[src/rtl/mod_tick_counter.sv]
// Modulo-MODULUS up/down step counter paced by a PRESCALE-cycle enabled prescaler.
// Latency: count/done/halted are registered and change on the clock edge that takes the step.
// Backpressure: none; enable=0 freezes the prescaler and count, and a one-shot halt blocks steps until clear/load.
//
// Ports:
//   clock, resetn      rising-edge clock, asynchronous active-low reset
//   enable             advance prescaler/counter
//   clear, load        synchronous clear / load of load_value (clear wins)
//   load_value         load value, clamped to MODULUS-1
//   up                 count direction, sampled on each step
//   oneshot            1 = stop at terminal value, 0 = wrap
//   count              current count, always within 0..MODULUS-1
//   done               one-cycle pulse: the last step landed on the terminal value
//   halted             one-shot counting has stopped at the terminal value
module mod_tick_counter #(
    parameter int WIDTH    = 3,
    parameter int MODULUS  = 5,
    parameter int PRESCALE = 1,
    parameter int PS_W     = 8
) (
    input  logic             clock,
    input  logic             resetn,
    input  logic             enable,
    input  logic             clear,
    input  logic             load,
    input  logic [WIDTH-1:0] load_value,
    input  logic             up,
    input  logic             oneshot,
    output logic [WIDTH-1:0] count,
    output logic             done,
    output logic             halted
);

    localparam logic [WIDTH-1:0] CNT_TOP = WIDTH'(MODULUS - 1);
    localparam logic [PS_W-1:0]  PS_TOP  = PS_W'(PRESCALE - 1);

    logic [PS_W-1:0]  ps;
    logic             step;
    logic [WIDTH-1:0] stepped;
    logic [WIDTH-1:0] terminal;
    logic             at_terminal;
    logic [WIDTH-1:0] load_clamped;

    // Next count for a step, the direction-dependent terminal value, and
    // whether the step lands on it.  Wrap is done here so no out-of-range
    // value ever reaches the count register.
    always_comb begin
        step     = enable && !halted && (ps == PS_TOP);
        terminal = up ? CNT_TOP : '0;
        stepped  = '0;
        if (up) begin
            stepped = (count == CNT_TOP) ? '0 : count + 1'b1;
        end else begin
            stepped = (count == '0) ? CNT_TOP : count - 1'b1;
        end
        at_terminal  = (stepped == terminal);
        load_clamped = (load_value > CNT_TOP) ? CNT_TOP : load_value;
    end

    always_ff @(posedge clock or negedge resetn) begin
        if (!resetn) begin
            count  <= '0;
            ps     <= '0;
            done   <= 1'b0;
            halted <= 1'b0;
        end else if (clear) begin
            count  <= '0;
            ps     <= '0;
            done   <= 1'b0;
            halted <= 1'b0;
        end else if (load) begin
            count  <= load_clamped;
            ps     <= '0;
            done   <= 1'b0;
            halted <= 1'b0;
        end else if (step) begin
            count  <= stepped;
            ps     <= '0;
            done   <= at_terminal;
            // A one-shot step that lands on terminal latches the halt;
            // only clear/load/reset release it.
            halted <= oneshot && at_terminal;
        end else begin
            done <= 1'b0;
            // While halted the prescaler is parked: its value is invisible
            // (every exit from halt zeroes it) and parking avoids overflow.
            if (enable && !halted) begin
                ps <= ps + 1'b1;
            end
        end
    end

endmodule

[config.mk]
export PLATFORM = asap7
export DESIGN_NAME = mod_tick_counter
export DESIGN_NICKNAME = d
export VERILOG_FILES = /design/src/rtl/mod_tick_counter.sv
export SDC_FILE = /design/constraint.sdc
export NUM_CORES = 1
export LEC_CHECK = 0
export CAP_MARGIN = 30
export CORE_UTILIZATION = 45
export CORNER = BC
export CTS_CLUSTER_SIZE = 20
export DETAILED_ROUTE_END_ITERATION = 8
export DONT_BUFFER_PORTS = 1
export GPL_TIMING_DRIVEN = 0
export HOLD_SLACK_MARGIN = 12.0
export PLACE_DENSITY = 0.64
export SYNTH_ARGS = -nofsm -noshare
export SYNTH_HDL_FRONTEND = slang
export SYNTH_SLANG_ARGS = --single-unit
[constraint.sdc]
# times in ps, capacitances in fF
create_clock -name clock -period 210 [get_ports clock]
set_input_delay 0 -clock clock [delete_from_list [all_inputs] [get_ports clock]]
set_output_delay 0 -clock clock [all_outputs]
set_load 10 [all_outputs]
[asap7_excerpts/config.mk]
# Some lines of asap7/config.mk
# The design's config.mk overrides what is set with ?=.
export DONT_USE_CELLS          = *x1p*_ASAP7* *xp*_ASAP7*
export DONT_USE_CELLS          += SDF* ICG*
export MIN_ROUTING_LAYER       ?= M2
export MIN_CLK_ROUTING_LAYER   ?= M4
export MAX_ROUTING_LAYER       ?= M7
[asap7_excerpts/tech.lef]
# Some lines of asap7/lef/asap7_tech_1x_201209.lef
LAYER M1
  TYPE ROUTING ;
  DIRECTION VERTICAL ;
  PITCH 0.036 ;
  WIDTH 0.018 ;
END M1
LAYER M2
  TYPE ROUTING ;
  DIRECTION HORIZONTAL ;
  WIDTH 0.018 ;
  PITCH 0.045 0.036 ;
END M2
LAYER M3
  TYPE ROUTING ;
  DIRECTION VERTICAL ;
  PITCH 0.036 ;
  WIDTH 0.018 ;
END M3
LAYER M4
  TYPE ROUTING ;
  DIRECTION HORIZONTAL ;
  PITCH 0.048 ;
  WIDTH 0.024 ;
END M4
LAYER M5
  TYPE ROUTING ;
  DIRECTION VERTICAL ;
  PITCH 0.048 ;
  WIDTH 0.024 ;
END M5
LAYER M6
  TYPE ROUTING ;
  DIRECTION HORIZONTAL ;
  PITCH 0.064 ;
  WIDTH 0.032 ;
END M6
LAYER M7
  TYPE ROUTING ;
  DIRECTION VERTICAL ;
  PITCH 0.064 ;
  WIDTH 0.032 ;
  TYPE ROUTING ;
  DIRECTION VERTICAL ;
END M7
# Some lines of asap7/lef/asap7sc7p5t_28_R_1x_220121a.lef
SITE asap7sc7p5t
  CLASS CORE ;
  SIZE 0.054 BY 0.270 ;
END asap7sc7p5t
[asap7_excerpts/setRC.tcl]
# Some lines of asap7/setRC.tcl
# kohm/um and fF/um, for estimates until the routed wires are extracted.
set_layer_rc -layer M2 -resistance 4.62311E-02 -capacitance 1.84542E-01
set_layer_rc -layer M3 -resistance 3.63251E-02 -capacitance 1.53955E-01
set_layer_rc -layer M4 -resistance 2.03083E-02 -capacitance 1.89434E-01
set_layer_rc -layer M5 -resistance 1.93005E-02 -capacitance 1.71593E-01
set_layer_rc -layer M6 -resistance 1.18619E-02 -capacitance 1.76146E-01
set_layer_rc -layer M7 -resistance 1.25311E-02 -capacitance 1.47030E-01
set_wire_rc -signal -resistance 3.23151E-02 -capacitance 1.73323E-01
set_wire_rc -clock -resistance 5.13971E-02 -capacitance 1.44549E-01
[asap7_excerpts/cells.lib]
/* Parts of the Liberty data used for synthesis and timing (excerpt, values as in the source). It
   holds, for a selection of cell families, the type with the most total area after synthesis of run
   1. It also covers part of the worst setup path after synthesis of run 1. Delay tables are given
   for some arcs of that path, cut to the rows and columns near its slews and loads. Of an arc's
   conditions, only those that set its delay on the path are kept. The other tables are samples, cut
   to their first index points. All files have the units and conditions of the first. Other cells,
   attributes and tables are omitted. */
/* asap7/lib/NLDM/asap7sc7p5t_AO_RVT_FF_nldm_211120.lib.gz */
library (asap7sc7p5t_AO_RVT_FF_nldm_211120) {
  delay_model : table_lookup;
  capacitive_load_unit (1,ff);
  leakage_power_unit : "1pW";
  time_unit : "1ps";
  voltage_unit : "1V";
  input_threshold_pct_fall : 50;
  input_threshold_pct_rise : 50;
  nom_temperature : 0;
  nom_voltage : 0.77;
  output_threshold_pct_fall : 50;
  output_threshold_pct_rise : 50;
  slew_lower_threshold_pct_fall : 10;
  slew_lower_threshold_pct_rise : 10;
  slew_upper_threshold_pct_fall : 90;
  slew_upper_threshold_pct_rise : 90;
  operating_conditions (PVT_0P77V_0C) {
    process : 1;
    temperature : 0;
    voltage : 0.77;
  }
  lu_table_template (delay_template_7x7_x1) {
    variable_1 : input_net_transition;
    variable_2 : total_output_net_capacitance;
  }
  cell (AO221x1_ASAP7_75t_R) {
    area : 0.1458;
    pin (Y) {
      direction : output;
      function : "(A1 * A2) + (B1 * B2) + (C)";
      timing () {
        related_pin : "C";
        timing_sense : positive_unate;
        timing_type : combinational;
        when : "(A1 * !A2 * B1 * !B2)";
        cell_fall (delay_template_7x7_x1) {
          index_1 ("5, 10, 20");
          index_2 ("0.72, 1.44, 2.88");
          values ( \
            "20.9785, 23.5442, 27.8095", \
            "22.1031, 24.6781, 28.9409", \
            "24.3661, 26.9338, 31.2034" \
          );
        }
      }
    }
    pin (A1) {
      direction : input;
      capacitance : 0.524398;
      rise_capacitance : 0.51688;
      fall_capacitance : 0.524398;
    }
    pin (A2) {
      direction : input;
      capacitance : 0.490212;
      rise_capacitance : 0.487368;
      fall_capacitance : 0.490212;
    }
    pin (B1) {
      direction : input;
      capacitance : 0.570435;
      rise_capacitance : 0.570421;
      fall_capacitance : 0.570435;
    }
    pin (B2) {
      direction : input;
      capacitance : 0.537586;
      rise_capacitance : 0.537586;
      fall_capacitance : 0.532511;
    }
    pin (C) {
      direction : input;
      capacitance : 0.534412;
      rise_capacitance : 0.526688;
      fall_capacitance : 0.534412;
    }
  }
}
/* asap7/lib/NLDM/asap7sc7p5t_INVBUF_RVT_FF_nldm_220122.lib.gz */
library (asap7sc7p5t_INVBUF_RVT_FF_nldm_211120) {
  lu_table_template (delay_template_7x7_x1) {
    variable_1 : input_net_transition;
    variable_2 : total_output_net_capacitance;
  }
  cell (INVx1_ASAP7_75t_R) {
    area : 0.04374;
    leakage_power () {
      value : 32.6162;
    }
    pin (Y) {
      direction : output;
      function : "!A";
      timing () {
        related_pin : "A";
        timing_sense : negative_unate;
        timing_type : combinational;
        cell_fall (delay_template_7x7_x1) {
          index_1 ("10, 20, 40");
          index_2 ("11.52, 23.04");
          values ( \
            "31.2557, 57.8164", \
            "34.4354, 61.0358", \
            "40.9069, 67.4718" \
          );
        }
      }
    }
    pin (A) {
      direction : input;
      capacitance : 0.683716;
      rise_capacitance : 0.683678;
      fall_capacitance : 0.683716;
    }
  }
}
/* asap7/lib/NLDM/asap7sc7p5t_OA_RVT_FF_nldm_211120.lib.gz */
library (asap7sc7p5t_OA_RVT_FF_nldm_211120) {
  lu_table_template (delay_template_7x7_x1) {
    variable_1 : input_net_transition;
    variable_2 : total_output_net_capacitance;
  }
  power_lut_template (power_template_7x7_x1) {
    variable_1 : input_transition_time;
    variable_2 : total_output_net_capacitance;
  }
  cell (OA211x2_ASAP7_75t_R) {
    area : 0.11664;
    pin (Y) {
      direction : output;
      function : "(A1 * B * C) + (A2 * B * C)";
      timing () {
        related_pin : "B";
        timing_sense : positive_unate;
        timing_type : combinational;
        when : "(A1 * A2 * C)";
        cell_fall (delay_template_7x7_x1) {
          index_1 ("20, 40, 80");
          index_2 ("1.44, 2.88, 5.76");
          values ( \
            "30.2822, 33.1619, 37.7473", \
            "37.2423, 40.0897, 44.6696", \
            "48.6831, 51.7503, 56.5542" \
          );
        }
      }
    }
    pin (A1) {
      direction : input;
      capacitance : 0.541166;
      rise_capacitance : 0.536639;
      fall_capacitance : 0.541166;
    }
    pin (A2) {
      direction : input;
      capacitance : 0.570419;
      rise_capacitance : 0.570067;
      fall_capacitance : 0.570419;
    }
    pin (B) {
      direction : input;
      capacitance : 0.437017;
      rise_capacitance : 0.437017;
      fall_capacitance : 0.430291;
    }
    pin (C) {
      direction : input;
      capacitance : 0.447261;
      rise_capacitance : 0.447261;
      fall_capacitance : 0.439142;
    }
  }
  cell (OAI21x1_ASAP7_75t_R) {
    area : 0.11664;
    leakage_power () {
      value : 91.5746;
    }
    pin (Y) {
      direction : output;
      function : "(!A1 * !A2) + (!B)";
      timing () {
        related_pin : "A2";
        timing_sense : negative_unate;
        timing_type : combinational;
        cell_rise (delay_template_7x7_x1) {
          index_1 ("10, 20, 40");
          index_2 ("0.72, 1.44, 2.88");
          values ( \
            "8.79694, 10.7015, 14.4116", \
            "10.6223, 12.7978, 16.8088", \
            "13.2696, 15.9262, 20.5735" \
          );
        }
      }
      internal_power () {
        related_pin : "B";
        when : "(!A1 * A2)";
        rise_power (power_template_7x7_x1) {
          index_1 ("5, 10, 20");
          index_2 ("0.72, 1.44");
          values ( \
            "0.448331, 0.457", \
            "0.437945, 0.443176", \
            "0.438069, 0.442039" \
          );
        }
      }
    }
    pin (A1) {
      direction : input;
      capacitance : 1.23921;
      rise_capacitance : 1.23921;
      fall_capacitance : 1.22492;
    }
    pin (A2) {
      direction : input;
      capacitance : 1.07892;
      rise_capacitance : 1.07761;
      fall_capacitance : 1.07892;
    }
    pin (B) {
      direction : input;
      capacitance : 1.37889;
      rise_capacitance : 1.37827;
      fall_capacitance : 1.37889;
    }
  }
}
/* asap7/lib/NLDM/asap7sc7p5t_SIMPLE_RVT_FF_nldm_211120.lib.gz */
library (asap7sc7p5t_SIMPLE_RVT_FF_nldm_250407) {
  cell (AND3x1_ASAP7_75t_R) {
    area : 0.08748;
    cell_leakage_power : 64.4823;
    leakage_power () {
      value : 64.4823;
    }
    pin (Y) {
      direction : output;
      function : "(A * B * C)";
    }
    pin (A) {
      direction : input;
      capacitance : 0.653322;
      rise_capacitance : 0.652422;
      fall_capacitance : 0.653322;
    }
    pin (B) {
      direction : input;
      capacitance : 0.612447;
      rise_capacitance : 0.612447;
      fall_capacitance : 0.601276;
    }
    pin (C) {
      direction : input;
      capacitance : 0.645417;
      rise_capacitance : 0.645417;
      fall_capacitance : 0.633478;
    }
  }
}
/* asap7/lib/NLDM/asap7sc7p5t_SEQ_RVT_FF_nldm_220123.lib */
library (asap7sc7p5t_SEQ_RVT_FF_nldm_220123) {
  lu_table_template (delay_template_7x7) {
    variable_1 : input_net_transition;
    variable_2 : total_output_net_capacitance;
  }
  power_lut_template (passive_power_template_7x1) {
    variable_1 : input_transition_time;
  }
  cell (DFFASRHQNx1_ASAP7_75t_R) {
    area : 0.37908;
    leakage_power () {
      value : 190.671;
    }
    pin (QN) {
      direction : output;
      function : "IQN";
      timing () {
        related_pin : "CLK";
        timing_sense : non_unate;
        timing_type : rising_edge;
        cell_rise (delay_template_7x7) {
          index_1 ("5, 10, 20");
          index_2 ("2.88, 5.76");
          values ( \
            "46.3054, 55.9834", \
            "47.8334, 57.5094", \
            "50.5411, 60.2201" \
          );
        }
      }
    }
    pin (CLK) {
      direction : input;
      capacitance : 0.503152;
      rise_capacitance : 0.503152;
      fall_capacitance : 0.502958;
      internal_power () {
        when : "(!D * !RESETN * !SETN * !QN)";
        rise_power (passive_power_template_7x1) {
          index_1 ("5, 10");
          values ( \
            "0.3345, 0.32966" \
          );
        }
      }
    }
    pin (D) {
      direction : input;
      capacitance : 0.623429;
      rise_capacitance : 0.623429;
      fall_capacitance : 0.620511;
    }
    pin (RESETN) {
      direction : input;
      capacitance : 0.802909;
      rise_capacitance : 0.802909;
      fall_capacitance : 0.800303;
    }
    pin (SETN) {
      direction : input;
      capacitance : 1.16446;
      rise_capacitance : 1.16211;
      fall_capacitance : 1.16446;
    }
    ff (IQN,IQNN) {
      clear : "!SETN";
      clocked_on : "CLK";
      next_state : "!D";
      preset : "!RESETN";
    }
  }
}
# == Word level (Yosys, flattened, before mapping) ==
# Index checks and enable logic that the tools add are counted.
# word_totals
regBits,13
out_inout_bits,5
elab_cells,36
# op_classes
add_sub_neg,3
magnitude_cmp,1
n_eq_ne,2
mux,18
n_reduce_logical,8
# ops
op,n
$mux W8,4
$mux W3,8
$add A8 B1 Y8 const B,1
$logic_not A8 Y1,1
$mux W1,6
$reduce_bool A4 Y1,1
$add A3 B1 Y3 const B,1
$eq A3 B3 Y1,1
$eq A3 B3 Y1 const B,1
$gt A3 B3 Y1 const B,1
$logic_and A1 B1 Y1,3
$logic_not A3 Y1,1
$reduce_bool A3 Y1,1
$sub A3 B1 Y3 const B,1
$logic_not A1 Y1,1

# == Depth between registers and ports, before layout ==
# Gate-level depths: netlist of run 1.
# logic_depth
word_depth,8
mapped_depth,5
ltp_nobuf,4

# == Worst setup path after synthesis of run 1 ==
# No wires, ideal clock.
# synth_path
kind,reg-to-reg
from,register count[1]
to,register count[2]
setup_time_ps,15.0
arrival_time_ps,162.8
t_required_ps,195.0
path_slack_ps,32.2
path_stages_with_launch,5
n_path_buf,0
period_less_slack_ps,177.8
cell_sequence,DFFASRHQNx1 -> INVx1 -> OA211x2 -> AO221x1 -> OAI21x1
# synth_via
elab_chain_len,6
# synth_rtl
item,line_no,text
from (decl),29,"output logic [WIDTH-1:0] count,"
from (signal assigned),72,count <= load_clamped;
from (signal assigned),77,count <= stepped;
"$sub A3 B1 Y3, or another cell as far along",54,stepped = (count == '0) ? CNT_TOP : count - 1'b1;
$mux W3 (on tied branches),"54, 52",
$mux W3 (*),51,if (up) begin
$mux W3 (*),76,end else if (step) begin
$mux W3 (*),71,end else if (load) begin
$mux W3 (*),66,end else if (clear) begin
# Mark *: on every way between the ends. The rest lies on a longest branch, timed or not. The select of a mux whose other input is x is not followed.
# A chain may end at the register's enable or synchronous reset.

# == Worst setup path in the final report of run 1 ==
# Same ends and word-level chain as after synthesis.

# == Cells and area after synthesis of run 1, for the excerpt's cell types ==
# synth_cells_by_type
cell,n,area_um2
DFFASRHQNx1,13,4.928
OAI21x1,7,0.816
AND3x1,8,0.700
INVx1,15,0.656
OA211x2,3,0.350
AO221x1,1,0.146
types not in the excerpt (24),47,5.190
total,94,12.787

# == Worst setup path after synthesis of run 1, arc by arc ==
# No wires, ideal clock.
# synth_launch
kind,reg-to-reg
launch_clk_at_ps,0.0
# synth_path_arcs
cell,arc,edge_in_out,input_transition_ps,fanout,load_fF,arc_delay_ps
DFFASRHQNx1,CLK to QN,rise to rise,0.0,6,4.39,49.8
INVx1,A to Y,rise to fall,36.0,4,11.55,39.7
OA211x2,B to Y,fall to fall,60.4,1,0.53,41.2
AO221x1,C to Y,fall to fall,9.9,1,1.08,23.4
OAI21x1,A2 to Y,fall to rise,10.6,1,0.62,8.6
# synth_capture
arrival_time_ps,162.8
t_required_ps,195.0
path_slack_ps,32.2

==> results of run 1 <==
==> path summary, 6_finish.rpt <==
check,endpoint,slack [ps]
max,count[2],10
min,count[2],15
max reg2reg,count[2],10
min reg2reg,ps[6],45
max in group asynchronous,ps[7],183
min in group clock,halted,16
==> worst register-to-register path, stage by stage (launching register included) <==
cell	delay, ps
DFFASRHQNx1	57
INVx1	42
OA211x2	45
AO221x1	24
OAI21x1	9
BUFx2	14
==> cell usage after synthesis, drive strengths merged <==
master     count
INV           15
DFFASRHQN     13
AND3           8
OR3            8
OAI21          7
OR4            5
AND4           4
BUF            4
NAND2          3
NOR2           3
OA211          3
OA21           3
XOR2           3
AND2           2
AND5           2
OR2            2
AO221          1
AO22           1
AO32           1
AOI211         1
AOI21          1
OA33           1
OR5            1
TIEHI          1
XNOR2          1
==> metal layers <==
layer / global-route usage (%) / part of all wire, % / vias to the layer above
M2: 13.28 / 37 / 600
M4: 2.496 / 6.9 / 15
M3: 13.41 / 49 / 51
M5: 3.621 / 6.5 / 0
M6: 0 / 0 / 0
M7: 0 / 0 / -
M1: - / - / 424
==> power groups by stage <==
stage | logic [mW] | registers, mW | clock network, mW
after detailed placement | 0.0487 | 0.0626 | 0
after global placement | 0.0486 | 0.0625 | 0
after floorplan | 0.0459 | 0.0621 | 0
after global routing | 0.0685 | 0.0613 | 0.0615
final | 0.0662 | 0.0610 | 0.0562
after CTS | 0.0651 | 0.0610 | 0.0569
==> sequential cells by signal, summed over array words and instances (netlist names) <==
register  count
ps            8
count         3
done          1
halted        1
==> timing repair <==
action,in CTS,in global routing
hold buffers,34,1
setup endpoints to repair,0,0
endpoints found under the hold margin,23,1
==> area by class of cell <==
class | instances | area, um^2 | share of cell area, %
buffer | 4 | 0.3353 | 1.943
clock buffer | 4 | 0.2916 | 1.689
tap | 38 | 1.108 | 6.419
tie | 13 | 0.5686 | 3.294
multi-input combinational | 61 | 6.823 | 39.53
inverter | 15 | 0.6561 | 3.801
timing repair buffer | 35 | 2.552 | 14.78
sequential | 13 | 4.928 | 28.55
==> cell families (layout without fill, tap and decap cells) <==
kind of cell	count (synthesis)	after routing	synth area share, %
flops	13	13	38.54
compound gates	19	19	18.13
buf+inv	19	58	7.754
other cells	1	13	0.3421
simple gates	38	38	30.22
xor+xnor	4	4	5.017
==> stage by stage <==
step,util [%],cells,instance area (um^2)
floorplan,-,106,13.31
global placement,53.11,144,14.42
detailed placement,53.11,144,14.42
CTS,63.32,182,17.19
global route,63.59,183,17.26
finish,63.59,183,17.26
==> metrics.txt, run 1 <==
final setup vio count 0; Die W 7.330 um; crit path DAT 221 ps; Comb power frac 36.1%; CTS clk-pin slew, worst paths 18 ps; post-DP HPWL 173.4 um; Sequential Power Share 33.3%; Area contributors post-synth DFFASRHQNx1, OAI21x1, AND3x1; WS Path Type reg2reg; final hold vios 0; switching pwr 0.07005 mW; overall power 0.1835 mW; crit path from count[1]; latest clock arrival within the worst-skew pair 31 ps; Peak Freq 4.990 GHz; Final period util 95.43%; yosys warns 1; # resized after CTS 0; vias in the first global route 1,050; Fill cells 166; core area 27.15 um^2; path depth of the worst reg2reg path 5; setup_tns 0 ps; # Post-CTS Setup Buffers 0; Worst Path Max Fanout 6; detailed-router iteration count before antenna repair 3; part of the Yosys area used for sequential elements 38.54%; Cells after Synth 94; DR DRC count 0; Slowest Stage Delay on Critical Path 57 ps; Root Driver BUFx2; Mean Syn Cell Area 0.1360 um^2; hold_ws 15.42 ps; Leak 8.655 nW; Cell Area, Synth 12.79 um^2; CTS Buf Count 3; Setup crit end kind flop; CTS max path bufs 2; Vias/cell 5.956; switching fraction of total power 38.18%; crit start category flop; I/O pins 15; cells along the critical path INVx1 > OA211x2 > AO221x1 > OAI21x1 > BUFx2; die area 53.73 um^2; CTS tree done; total grt overflow 0; Synth top area share 38.54%; length of routed M4 wiring 18 um; Yosys top cell by area DFFASRHQNx1; RSZ-0062 raised after global routing no; largest net degree at the start of global routing 14; M3 WL 127 um; gr usage total 6.668%; delay-heaviest family, CP compound AO/OA/AOI/OAI gates; Worst EP required 230 ps; synth-to-layout area growth 35.00%; fin nets 156; VDD IR max 4.423 mV; worst min path class in2async; GP Congestion 0.4749; status complete, no violations; Final WS setup 9.597 ps; Pint 0.1134 mW; actual slew at the worst max-slew pin 83.51 ps; Setup WS pre-CTS 23.75 ps; input/output buffers 0; Clock power frac 30.6%; post-route ant nets 0; max-slew violations 0; CTS Sinks 13; share of cells above drive strength 1 44.14%; Yosys cell types 30; WL M2 96 um; MaxCap Viol Count 0; Buf+Inv Stages, Crit Path 2; H-Tree Depth 1; initial core utilization 47.10%; first-pass GRT wire length 438 um; 1st-iter DRT viols 29; synthesized flop and latch total 13; vias after detailed routing 1,090; Site Rows 19; die height 7.330 um; Crit path depth 5; clk_skew 2.124 ps; worst flop-to-flop path startpoint count[1]; Critical Path Slowest Stage Cell DFFASRHQNx1; slew margin rel. 73.90%; final wirelength 260 um; antenna cells 0; min Tclk post-route 200.4 ps; most frequent standard cell in the layout excluding fill and tap cells BUFx2; power per cell area 10,630 nW/um^2; DR WL/cell 1.421 um; most frequent cells in the layout BUFx2, INVx1, DFFASRHQNx1, TIEHIx1, AND3x1
Note: power is estimated with default switching activity, not from simulation.
==> inputs of run 2 (changes only) <==
- CORE_UTILIZATION: 45 -> 60
- GPL_TIMING_DRIVEN: 0 -> default
- PLACE_DENSITY: 0.64 -> 0.8
- SETUP_SLACK_MARGIN: default -> 15.0
==> metrics.txt, run 2 (synthesis results as in run 1) <==
worst min path class in2reg; WS Path Type reg2reg; Placed Area 14.35 um^2; initial core utilization 64.49%; DR WL/cell 1.730 um; Slowest Stage Delay on Critical Path 59 ps; vias in the first global route 1,113; power per cell area 10,880 nW/um^2; setup_tns 0 ps; hold_ws 14.15 ps; crit start category flop; biggest regs ps (8), count (3); final setup vio count 0; post-route design area 17.23 um^2; RSZ-0062 raised after global routing no; max reg flops 8; die height 6.616 um; largest net degree at the start of global routing 14; actual slew at the worst max-slew pin 65.02 ps; antenna cells 0; Root Driver BUFx2; post-route ant nets 0; Final period util 92.48%; I/O pins 15; Worst Path Max Fanout 6; final wirelength 308 um; GP Congestion 0.5010; die area 43.77 um^2; Critical Path Slowest Stage Cell DFFASRHQNx1; most frequent cells in the layout BUFx2, INVx1, DFFASRHQNx1, TIEHIx1; CTS clk-pin slew, worst paths 17 ps; 1st-iter DRT viols 14; vias after detailed routing 1,146; Die W 6.616 um; M3 WL 154 um; Site Rows 16; Leak 9.011 nW; crit path DAT 214 ps; detailed-router iteration count before antenna repair 3; status complete, no violations; max-slew violations 0; VDD IR max 3.722 mV; most frequent standard cell in the layout excluding fill and tap cells BUFx2; final hold vios 0; fin nets 157; latest clock arrival within the worst-skew pair 32 ps; Fill cells 68; CTS Buf Count 3; synth-to-layout area growth 34.77%; length of routed M4 wiring 40 um; Peak Freq 5.149 GHz; clk_skew 2.345 ps; # placed instances 139; cells along the critical path AND4x1 > AND5x1 > AND4x2 > AO32x2 > BUFx2; final std cells w/o fill 178; core area 19.83 um^2; input/output buffers 0; post-DP HPWL 175.1 um; CTS max path bufs 2; CTS tree done; share of cells above drive strength 1 44.52%; Vias/cell 6.438; first-pass GRT wire length 505 um; total grt overflow 0; min Tclk post-route 194.2 ps; gr usage total 9.578%; Setup crit end kind flop; WL M2 97 um; DR DRC count 0; slew margin rel. 79.68%; MaxCap Viol Count 0; CTS Sinks 13; Most flops, register ps; H-Tree Depth 1; Worst EP required 230 ps
## run 2: path summary, 6_finish.rpt
kind	from	endpoint	slack (ps)	cells past startpoint
worst max-delay path	ps[2]	halted	16	5
worst min-delay path	load	ps[3]	14	4
worst max register to register	ps[2]	halted	16	5
worst min register to register	ps[7]	ps[7]	45	1
max in group asynchronous	resetn	ps[7]	183	5
min in group asynchronous	resetn	count[2]	15	5
## run 2: critical path, delay by kind of cell, from the launching register on
kind                   cells  cell delay (ps)
buffers and inverters      1               13
AOI/OAI and AO/OA          1               21
and+or+nand+nor            3               89
DFF                        1               59
## run 2: cell type report
cell class,instances,area [um^2],area share (%)
tap,32,0.9331,5.415
tie,13,0.5686,3.299
multi-input combinational,61,6.823,39.59
sequential,13,4.928,28.60
clock buffer,4,0.2916,1.692
inverter,15,0.6561,3.807
timing repair buffer,40,3.033,17.60
## run 2: stage by stage
stage	total power [mW]	utilization, %	setup WS (ps)
2_1_floorplan	0.1081	-	32.23
3_3_place_gp	0.1105	72.35	35.39
3_5_place_dp	0.1108	72.35	32.37
4_1_cts	0.1842	85.59	20.82
5_1_grt	0.1942	86.91	15.61
6_report	0.1875	86.91	15.79
## run 2: per-layer routing
metal / part of all wire, % / track usage (%)
M7: 0 / 0
M6: 0 / 0
M5: 5.2 / 4.518
M4: 13 / 3.431
M3: 50 / 19.61
M2: 31 / 19.25
## run 2: report_power, final
group	switching [mW]	internal, mW
combinational	0.0352	0.0325
sequential	0.00540	0.0574
clock	0.0316	0.0253
total	0.0723	0.115
## run 2: what timing repair did
item,in CTS,in global routing
endpoints found under the hold margin,26,0
setup buffers,0,3
hold buffers,32,0
endpoints found under the setup margin,0,1
gates resized for setup,0,0
